File: config.mk
export PLATFORM = ihp-sg13g2
export DESIGN_NAME = adsr_envelope
export DESIGN_NICKNAME = d
export VERILOG_FILES = /design/src/rtl/adsr_envelope.sv
export SDC_FILE = /design/constraint.sdc
export NUM_CORES = 1
export LEC_CHECK = 0
export BUFFER_PORTS_ARGS = -buffer_cell sg13g2_buf_2
export CORE_ASPECT_RATIO = 0.75
export CORE_MARGIN = 25
export CORE_UTILIZATION = 40
export CTS_BUF_LIST = sg13g2_buf_8
export CTS_CLUSTER_DIAMETER = 120
export CTS_CLUSTER_SIZE = 8
export DETAILED_ROUTE_END_ITERATION = 12
export SKIP_CTS_REPAIR_TIMING = 1
export SYNTH_ARGS = -nofsm -noshare
export SYNTH_HDL_FRONTEND = slang
export SYNTH_SLANG_ARGS = --single-unit
File: constraint.sdc
create_clock -name i_clk -period 2.5 [get_ports i_clk]
set_clock_uncertainty 0.15 [all_clocks]
set_input_delay 0.125 -clock i_clk [delete_from_list [all_inputs] [get_ports i_clk]]
set_output_delay 0.125 -clock i_clk [all_outputs]
set_load 0.01 [all_outputs]
File: src/rtl/adsr_envelope.sv
// rtl/adsr_envelope.sv - ADSR envelope generator driven by a note gate, stepped once per prescaler tick
// Define ADSR_RETRIG_EN for hard retrigger (level forced to 0 on a re-press); default build is legato.
module adsr_envelope #(
  parameter int WIDTH    = 24,
  parameter int RATE_W   = 16,
  parameter int PRESCALE = 256
) (
  input  logic              i_clk,
  input  logic              i_rst_n,
  input  logic              i_gate,
  input  logic [RATE_W-1:0] i_attack_rate,
  input  logic [RATE_W-1:0] i_decay_rate,
  input  logic [WIDTH-1:0]  i_sustain_level,
  input  logic [RATE_W-1:0] i_release_rate,
  output logic [WIDTH-1:0]  o_level,
  output logic [2:0]        o_stage,
  output logic              o_active
);

  localparam int CNT_W = (PRESCALE > 1) ? $clog2(PRESCALE) : 1;
  localparam int AW    = ((RATE_W > WIDTH) ? RATE_W : WIDTH) + 1;
  localparam logic [CNT_W-1:0] CNT_LAST = CNT_W'(PRESCALE - 1);
  localparam logic [WIDTH-1:0] LVL_MAX  = {WIDTH{1'b1}};
  localparam logic [AW-1:0]    LVL_MAX_X = {{(AW-WIDTH){1'b0}}, {WIDTH{1'b1}}};

  typedef enum logic [2:0] {
    ST_IDLE    = 3'd0,
    ST_ATTACK  = 3'd1,
    ST_DECAY   = 3'd2,
    ST_SUSTAIN = 3'd3,
    ST_RELEASE = 3'd4
  } stage_e;

  logic [CNT_W-1:0] cnt_q;
  logic             gate_q;
  stage_e           stage_q;
  logic [WIDTH-1:0] level_q;
  logic             active_q;

  logic             tick;
  logic             rise;
  logic             fall;
  logic [AW-1:0]    level_x;
  logic [AW-1:0]    sus_x;
  logic [AW-1:0]    atk_x;
  logic [AW-1:0]    dec_x;
  logic [AW-1:0]    rel_x;
  logic [AW-1:0]    att_sum;
  logic [WIDTH-1:0] att_d;
  logic [WIDTH-1:0] dec_d;
  logic [WIDTH-1:0] rel_d;

  assign tick = (cnt_q == CNT_LAST);
  assign rise = i_gate & ~gate_q;
  assign fall = ~i_gate & gate_q;

  // Widened arithmetic so saturation and floor clamps are exact compares, never wraps.
  always_comb begin
    level_x = {{(AW-WIDTH){1'b0}}, level_q};
    sus_x   = {{(AW-WIDTH){1'b0}}, i_sustain_level};
    atk_x   = {{(AW-RATE_W){1'b0}}, i_attack_rate};
    dec_x   = {{(AW-RATE_W){1'b0}}, i_decay_rate};
    rel_x   = {{(AW-RATE_W){1'b0}}, i_release_rate};
    att_sum = level_x + atk_x;
    att_d   = (att_sum >= LVL_MAX_X) ? LVL_MAX : att_sum[WIDTH-1:0];
    if (level_x >= sus_x + dec_x) begin
      dec_d = level_q - dec_x[WIDTH-1:0];
    end else begin
      dec_d = i_sustain_level;
    end
    if (level_x > rel_x) begin
      rel_d = level_q - rel_x[WIDTH-1:0];
    end else begin
      rel_d = '0;
    end
  end

  always_ff @(posedge i_clk or negedge i_rst_n) begin
    if (!i_rst_n) begin
      cnt_q    <= '0;
      gate_q   <= 1'b0;
      stage_q  <= ST_IDLE;
      level_q  <= '0;
      active_q <= 1'b0;
    end else begin
      cnt_q  <= tick ? '0 : cnt_q + CNT_W'(1);
      gate_q <= i_gate;
      if (rise) begin
        stage_q  <= ST_ATTACK;
        active_q <= 1'b1;
`ifdef ADSR_RETRIG_EN
        if (stage_q != ST_IDLE) begin
          level_q <= '0;
        end
`else
        level_q  <= level_q;
`endif
      end else if (fall && (stage_q == ST_ATTACK || stage_q == ST_DECAY ||
                            stage_q == ST_SUSTAIN)) begin
        stage_q  <= ST_RELEASE;
        active_q <= 1'b1;
      end else if (tick) begin
        case (stage_q)
          ST_ATTACK: begin
            level_q <= att_d;
            if (att_d == LVL_MAX) begin
              stage_q <= ST_DECAY;
            end
          end
          ST_DECAY: begin
            level_q <= dec_d;
            if (dec_d == i_sustain_level) begin
              stage_q <= ST_SUSTAIN;
            end
          end
          ST_SUSTAIN: begin
            level_q <= i_sustain_level;
          end
          ST_RELEASE: begin
            level_q <= rel_d;
            if (rel_d == '0) begin
              stage_q  <= ST_IDLE;
              active_q <= 1'b0;
            end
          end
          default: begin
            level_q <= level_q;
          end
        endcase
      end
    end
  end

  assign o_level  = level_q;
  assign o_stage  = stage_q;
  assign o_active = active_q;

endmodule

## Word level (Yosys, flattened, before mapping)

Cells that the tools add are included.

| word-level totals | value |
|---|---|
| register bits | 37 |
| output and inout port bits | 28 |

| cells by class | value |
|---|---|
| add/subtract/negate cells | 5 |
| $lt $le $gt $ge | 3 |
| equal/unequal tests | 10 |
| muxes and demuxes | 17 |
| bitwise gates (word level) | 6 |
| reductions and logical operators | 12 |

Operators with widths:

| cell | count |
|---|---|
| $pmux W24 S4 | 1 |
| $mux W24 | 3 |
| $add A24 B16 Y25 | 2 |
| $sub A24 B16 Y24 | 2 |
| $ge A24 B25 Y1 | 1 |
| $ge A25 B24 Y1 const B | 1 |
| $eq A24 B24 Y1 | 1 |
| $eq A24 B24 Y1 const B | 1 |
| $gt A24 B16 Y1 | 1 |
| $logic_not A24 Y1 | 1 |
| $mux W3 | 6 |
| $pmux W3 S3 | 1 |
| $reduce_bool A3 Y1 | 3 |
| $add A8 B1 Y8 const B | 1 |
| $eq A8 B8 Y1 const B | 1 |
| $mux W8 | 1 |
| $ne A4 B2 Y1 const B | 2 |
| $eq A3 B2 Y1 const B | 2 |
| $mux W1 | 5 |
| $reduce_and A5 Y1 | 1 |
| $reduce_bool A5 Y1 | 1 |
| $ne A4 B4 Y1 const B | 1 |
| $not A1 Y1 | 4 |
| $reduce_and A4 Y1 | 1 |
| other kinds (7) | 9 |

## Longest topological paths before layout

Gate-level depths: netlist of the first run.

| depth | value |
|---|---|
| depth after elaboration | 9 |
| mapped depth | 22 |

## Least setup slack after synthesis of the first run

No wires, ideal clock.

| timing | value |
|---|---|
| path kind | input-to-reg |
| start point | input port i_decay_rate[6] |
| end point | register level_q[10] (netlist: o_level[10]) |
| setup time | 0.126 ns |
| data arrival time | 2.366 ns |
| required time | 2.224 ns |
| setup slack | -0.142 ns |
| stages on the path | 22 |
| path buffers | 8 |
| cell sequence | buf_4 xnor2_1 buf_4 or3_1 a221oi_1 buf_4 o21ai_1 buf_8 a21oi_2 nand4_1 buf_2 mux2_1 nor2_1 or4_1 and2_1 buf_2 or2_1 buf_8 buf_16 mux2_1 a221oi_1 a21oi_1 |

| on the way | value |
|---|---|
| word-level cells in the longest chain between the ends | 4 |

Ends and longest elaborated chain:

| what | RTL line | text |
|---|---|---|
| from (decl) | 12 | `input logic [RATE_W-1:0] i_decay_rate,` |
| $add A24 B16 Y25 | 66 | `if (level_x >= sus_x + dec_x) begin` |
| $ge A24 B25 Y1 | 66 |  |
| $mux W24 (*) | 66 |  |
| $pmux W24 S4 (*) | 103 | `case (stage_q)` |
| to (signal assigned) | 105 | `level_q <= att_d;` |
| to (signal assigned) | 117 | `level_q <= i_sustain_level;` |
| to (signal assigned) | 120 | `level_q <= rel_d;` |
| to (decl) | 37 | `logic [WIDTH-1:0] level_q;` |

Mark *: on every way between the ends. The rest lies on a longest branch, timed or not.
A chain may end at the register's enable or synchronous reset.

## Worst setup path in the final report of the first run

| timing | value |
|---|---|
| start point | input port i_decay_rate[1] |
| end point | register level_q[21] (netlist: o_level[21]) |

The elaborated chain is that of the path after synthesis.

==> metrics.txt, run 1 <==
result of the run=finished with violations; failing checks=negative setup slack; Seq. cell area=1820 µm²; final setup margin=-0.220 ns; leading area contributor after synthesis=dfrbpq_1; count of buffering cells on the critical path with inverters included=4; total leakage power=1140 nW; DR WL Metal3=23100 µm; largest family of logic cells by synthesized area=simple AND/OR/NAND/NOR gates; top-area cell type share of the netlist area=12.2%; number of library cell types mapped by synthesis=40; final weighted congestion of routability-driven global placement=0.556; Metal2 layer wirelength in the final routing=21800 µm; CTS H-tree lvls=3; number of storage elements in the synthesis netlist=37; DRC errors left=0; time the worst path needs with I/O delays and setup=2.72 ns; root buffer cell=buf_8; wire length of the first global-routing pass=70900 µm; CTS buffer count=9; mean post-synth cell area=11.0 µm²; worst slew slack as a fraction of its limit=84.9%; number of port buffers=102; worst supply voltage drop on vdd=4.70 mV; area added between synthesis and finish=28.2%; commonest non-fill, non-tap cells in the layout=buf_1 (400), buf_2 (160), o21ai_1 (140); highest cell delay on the worst timing path=0.23 ns; TritonCTS clock tree=done; type of the worst min-delay path=primary input to asynchronous set/reset pin; Critical Path Source Type=primary input; uppermost metal layer occupied by signal nets=Metal5; cell count after synthesis=1344; Util after Layout=52.8%; Initial DRC Count=835; die outline area=59100 µm²; top post-synthesis cells by area=dfrbpq_1 (12%), xnor2_1 (8.9%), o21ai_1 (8.6%), nand2_1 (6.9%), a21oi_1 (6.2%); wire length after detailed routing=47900 µm; post-route fraction of the period consumed by the critical path=109%; DR pass1 iterations=5; overall routing resource usage=10.2%; mux cell area share after synthesis=2.95%; synth warn=1; maximum number of pins on one net before global-route repair=9; highest attainable clock frequency=368 MHz; x dimension of the die=272 µm; detailed-route wire length per cell=26.3 µm; dominant synthesized flop cell=dfrbpq_1; mapped cell area=14800 µm²; setup violators final=27; slew at the pin with the worst max-slew slack=0.379 ns; number of antenna violations at the first check in global routing=0; Row Count=43; clock input transition at the sequential cells of the worst setup and hold paths=0.03 ns; number of nets produced by synthesis=1419; sequence of cells on the critical path=buf_16, or2_1, a221oi_1, a221oi_1, buf_4, buf_8, o21ai_1, nand3_1, a221oi_1, and4_1, a221oi_1, a221oi_1, nor3_2, or2_2, buf_8, mux2_1, a221oi_1, a21oi_1; sum of net half-perimeters after detailed placement=40500 µm; clock sink count=37; data arrival time of the critical path=2.61 ns; unrepaired setup endpoints after global routing=yes; fillers=2275; P per Cell Area=147 nW/µm²; # IOs=103; Crit. End Element=register; family of cells with the greatest summed delay on the critical path=compound AO/OA/AOI/OAI gates; DIE HEIGHT=217 µm; register area share after synthesis=12.2%; via count of the first global-routing pass=10800; area used by multi-input combinational logic=11500 µm²; Metal4 wire length=2870 µm; max-slew violation count=0; Hold Fails Final Rpt=0; Routed Antenna Nets=0; critical-path maximum fanout=5; placeable core area=36000 µm²; synthesized-area fraction occupied by xor and xnor cells=13.0%; WP data required=2.39 ns; dominant cell type by count on the critical path=a221oi_1; Total Neg Setup Slack=-4.32 ns; max-fanout violation count=0; slowest cell on the critical path=a221oi_1; count of vias placed by the detailed router=11400; tap cells=0; routed via count divided by cell count=6.27; number of diodes=0; area fraction in and, or, nand and nor cells after synthesis=34.8%; initial core utilization=41.2%; clk buf depth=2; startpoint-to-endpoint class of the critical path=primary input to register; complex-gate fraction of the synthesized area=25.8%; total congestion overflow=0; worst-skew pair later-pin latency=0.18 ns; MaxCap Viol Count=0; nets@finish=1896; most common cell after layout, fill and taps aside=buf_1; fraction of final layout cells sized beyond drive strength 1=13.8%
==> final cells by class <==
| class | count | area share [%] |
|---|---|---|
| clock inverters | 3 | 0.0858 |
| flip-flops and latches | 37 | 9.55 |
| clock buffers | 9 | 1.12 |
| repair buffers | 593 | 26.5 |
| multi-input cells | 1105 | 60.5 |
| inverters | 75 | 2.21 |
==> worst paths after layout <==
check                      slack, ns       startpoint  cells past startpoint          end
setup reg to reg               -0.21       o_level[0]                     20   o_level[2]
setup / recovery               -0.22  i_decay_rate[1]                     18  o_level[21]
min in group i_clk              0.13         cnt_q[4]                      1     cnt_q[4]
max in group asynchronous       1.61          i_rst_n                      3  o_level[12]
hold / removal                  0.02          i_rst_n                      1     cnt_q[6]
hold reg to reg                 0.13         cnt_q[4]                      1     cnt_q[4]
==> kinds of logic after synthesis <==
family | count (synthesis)
multiplexers | 24
AND/OR/NAND/NOR | 580
XOR/XNOR | 133
flip-flops | 37
AO/OA/AOI/OAI | 368
buffers and inverters | 202
==> per-stage QoR <==
step	area (µm²)	hold slack, ns	worst slack (ns)	power, mW	std cells
finish	19000	0.0200	-0.220	2.79	1822
global route	19000	0.00905	-0.389	2.95	1822
CTS	18200	-0.103	-0.318	2.65	1774
detailed placement	18000	0.0893	-0.443	2.19	1762
global placement	18000	0.0921	-0.407	2.16	1762
floorplan	14900	0.00723	-0.0782	1.69	1344
==> flip-flops by register name (all words and copies together) (netlist names) <==
register and cells:
cnt_q 8, o_active 1, gate_q 1, o_level 24
o_stage 3
==> Yosys cell counts (4+ instances only) <==
library cell  number
o21ai_1          140
nand2b_1          34
buf_8              5
buf_1             68
a22oi_1           40
nor3_2             4
or3_1             12
buf_2             38
nand4_1           35
nand2_1          141
nor2_1           115
buf_4             14
a21oi_1          102
xnor2_1           91
and3_1             9
and4_1             7
or4_1             11
mux2_1            23
nand3b_1           6
nand3_1           52
and2_1            38
a221oi_1          56
inv_1             73
a21o_1            24
xor2_1            42
dfrbpq_1          37
nor3_1            43
a21oi_2            6
or2_1             22
nor2b_1           20
nor4_1            24
==> per-layer routing <==
| layer | up-vias | track usage (%) |
|---|---|---|
| Metal4 | 12 | 0.432 |
| Metal2 | 5232 | 22.6 |
| Metal3 | 494 | 18.0 |
| Metal1 | 5683 | - |
| Metal5 | - | 0 |
==> report_power, final <==
group	switching (mW)	internal (mW)
clock network	0.198	0.268
registers	0.0252	0.807
logic	0.825	0.669
Power figures use the tool's default switching activity.
==> inputs of run 2 (changes only) <==
--- a/config.mk
+++ b/config.mk
@@ -13,7 +13,9 @@
 export CTS_CLUSTER_DIAMETER = 120
 export CTS_CLUSTER_SIZE = 8
 export DETAILED_ROUTE_END_ITERATION = 12
+export PLACE_DENSITY = 0.67
 export SKIP_CTS_REPAIR_TIMING = 1
+export SLEW_MARGIN = 20
 export SYNTH_ARGS = -nofsm -noshare
 export SYNTH_HDL_FRONTEND = slang
 export SYNTH_SLANG_ARGS = --single-unit
==> run 2 against run 1 <==
Net effect:
- the flow still finishes with violations (negative setup slack)
- sequential share of layout area is 0.11 points higher
- combinational power barely moved
- cell count down 0.93%
- die area stayed put
- sequential cell count stayed put
- worst hold slack better by 0.0096 ns
- register-to-register slack worse by 0.096 ns
- via count about the same
- count of clock-buffer cells in the layout did not move
- largest cell class unchanged
==> metrics.txt, run 2 (synthesis gave the netlist of run 1 again) <==
# IOs=103; worst supply voltage drop on vdd=3.55 mV; most common cell after layout, fill and taps aside=buf_1; failing checks=negative setup slack; worst slew slack as a fraction of its limit=82.8%; type of the worst min-delay path=primary input to asynchronous set/reset pin; commonest non-fill, non-tap cells in the layout=buf_1 (390), buf_2 (158), nand2_1 (140), o21ai_1 (140), nor2_1 (114); nets@finish=1879; final setup margin=-0.306 ns; routed via count divided by cell count=6.33; setup slack, reg-to-reg=-0.31 ns; placeable core area=36000 µm²; TritonCTS clock tree=done; final weighted congestion of routability-driven global placement=0.551; number of port buffers=102; x dimension of the die=272 µm; slowest cell on the critical path=a221oi_1; DR pass1 iterations=5; overall routing resource usage=10.2%; family of cells with the greatest summed delay on the critical path=compound AO/OA/AOI/OAI gates; CTS buffer count=9; tap cells=0; fraction of final layout cells sized beyond drive strength 1=13.2%; Hold Fails Final Rpt=0; Row Count=43; wire length after detailed routing=48200 µm; area added between synthesis and finish=26.7%; wire length of the first global-routing pass=71600 µm; worst-skew pair later-pin latency=0.18 ns; setup violators final=26; fillers=2256; flip-flop count of the largest register after layout=24; detailed-route wire length per cell=26.7 µm; worst setup slack after placement=-0.457 ns; final standard cell area without fillers=18800 µm²; critical-path maximum fanout=4; highest attainable clock frequency=356 MHz; number of diodes=0; number of antenna violations at the first check in global routing=0; DRC errors left=0; DIE HEIGHT=217 µm; Initial DRC Count=1018; DP Area=17900 µm²; startpoint-to-endpoint class of the critical path=register to register; clock sink count=37; CTS H-tree lvls=3; total power consumption of the routed design=2.77 mW; sequence of cells on the critical path=a21o_1, a221oi_1, buf_2, o21ai_1, buf_2, nand3_1, a221oi_1, or3_1, a21oi_2, xnor2_1, buf_2, nand4_1, buf_4, o21ai_1, nor2_1, a221oi_1, a21o_1, nand3_1; WP data required=2.40 ns; Crit. End Element=register; Util after Layout=52.1%; Critical Path Source Type=register; result of the run=finished with violations; total placed cells including tap cells=1761; clock input transition at the sequential cells of the worst setup and hold paths=0.03 ns; time the worst path needs with I/O delays and setup=2.81 ns; unrepaired setup endpoints after global routing=yes; Total Neg Setup Slack=-4.63 ns; count of vias placed by the detailed router=11400; Routed Antenna Nets=0; max-slew violation count=0; total leakage power=1160 nW; non-filler instance count after layout=1805; P per Cell Area=147 nW/µm²; count of buffering cells on the critical path with inverters included=4; total congestion overflow=0; slew at the pin with the worst max-slew slack=0.431 ns; data arrival time of the critical path=2.71 ns; Hold Worst Slack=0.0296 ns; maximum number of pins on one net before global-route repair=9; MaxCap Viol Count=0; sum of net half-perimeters after detailed placement=40400 µm; die outline area=59100 µm²; max-fanout violation count=0; initial core utilization=41.2%; root buffer cell=buf_8; clk buf depth=2; via count of the first global-routing pass=10700; post-route fraction of the period consumed by the critical path=112%; highest cell delay on the worst timing path=0.23 ns
## run 2: metal layers
metal | GRT usage (%) | wire [µm] | share of wire (%) | vias up
Metal1 | - | - | - | 5653
Metal2 | 22.9 | 21700 | 45 | 5155
Metal3 | 18.2 | 23100 | 48 | 591
Metal4 | 0.180 | 3170 | 6.6 | 21
Metal5 | 0 | 241 | 0.50 | -
## run 2: report_power, final
part	internal, mW	switching (mW)
logic	0.653	0.819
registers	0.806	0.0262
clock network	0.268	0.196
## run 2: path summary, 6_finish.rpt
path                             from          end  cells after the start
hold reg to reg              cnt_q[3]     cnt_q[3]                      1
hold / removal                i_rst_n     cnt_q[2]                      1
setup reg to reg           o_level[0]   o_stage[0]                     18
min in group i_clk             i_gate   o_stage[0]                      3
setup / recovery           o_level[0]   o_stage[0]                     18
max in group asynchronous     i_rst_n  o_level[13]                      3
## run 2: layout make-up
cell class | count | area [µm²] | share of cell area, %
Multi-Input combinational cell | 1105 | 11500 | 61.2
Clock buffer | 9 | 212 | 1.13
Timing Repair Buffer | 576 | 4830 | 25.7
Inverter | 75 | 415 | 2.21
Clock inverter | 3 | 16.3 | 0.0869
Sequential cell | 37 | 1820 | 9.66
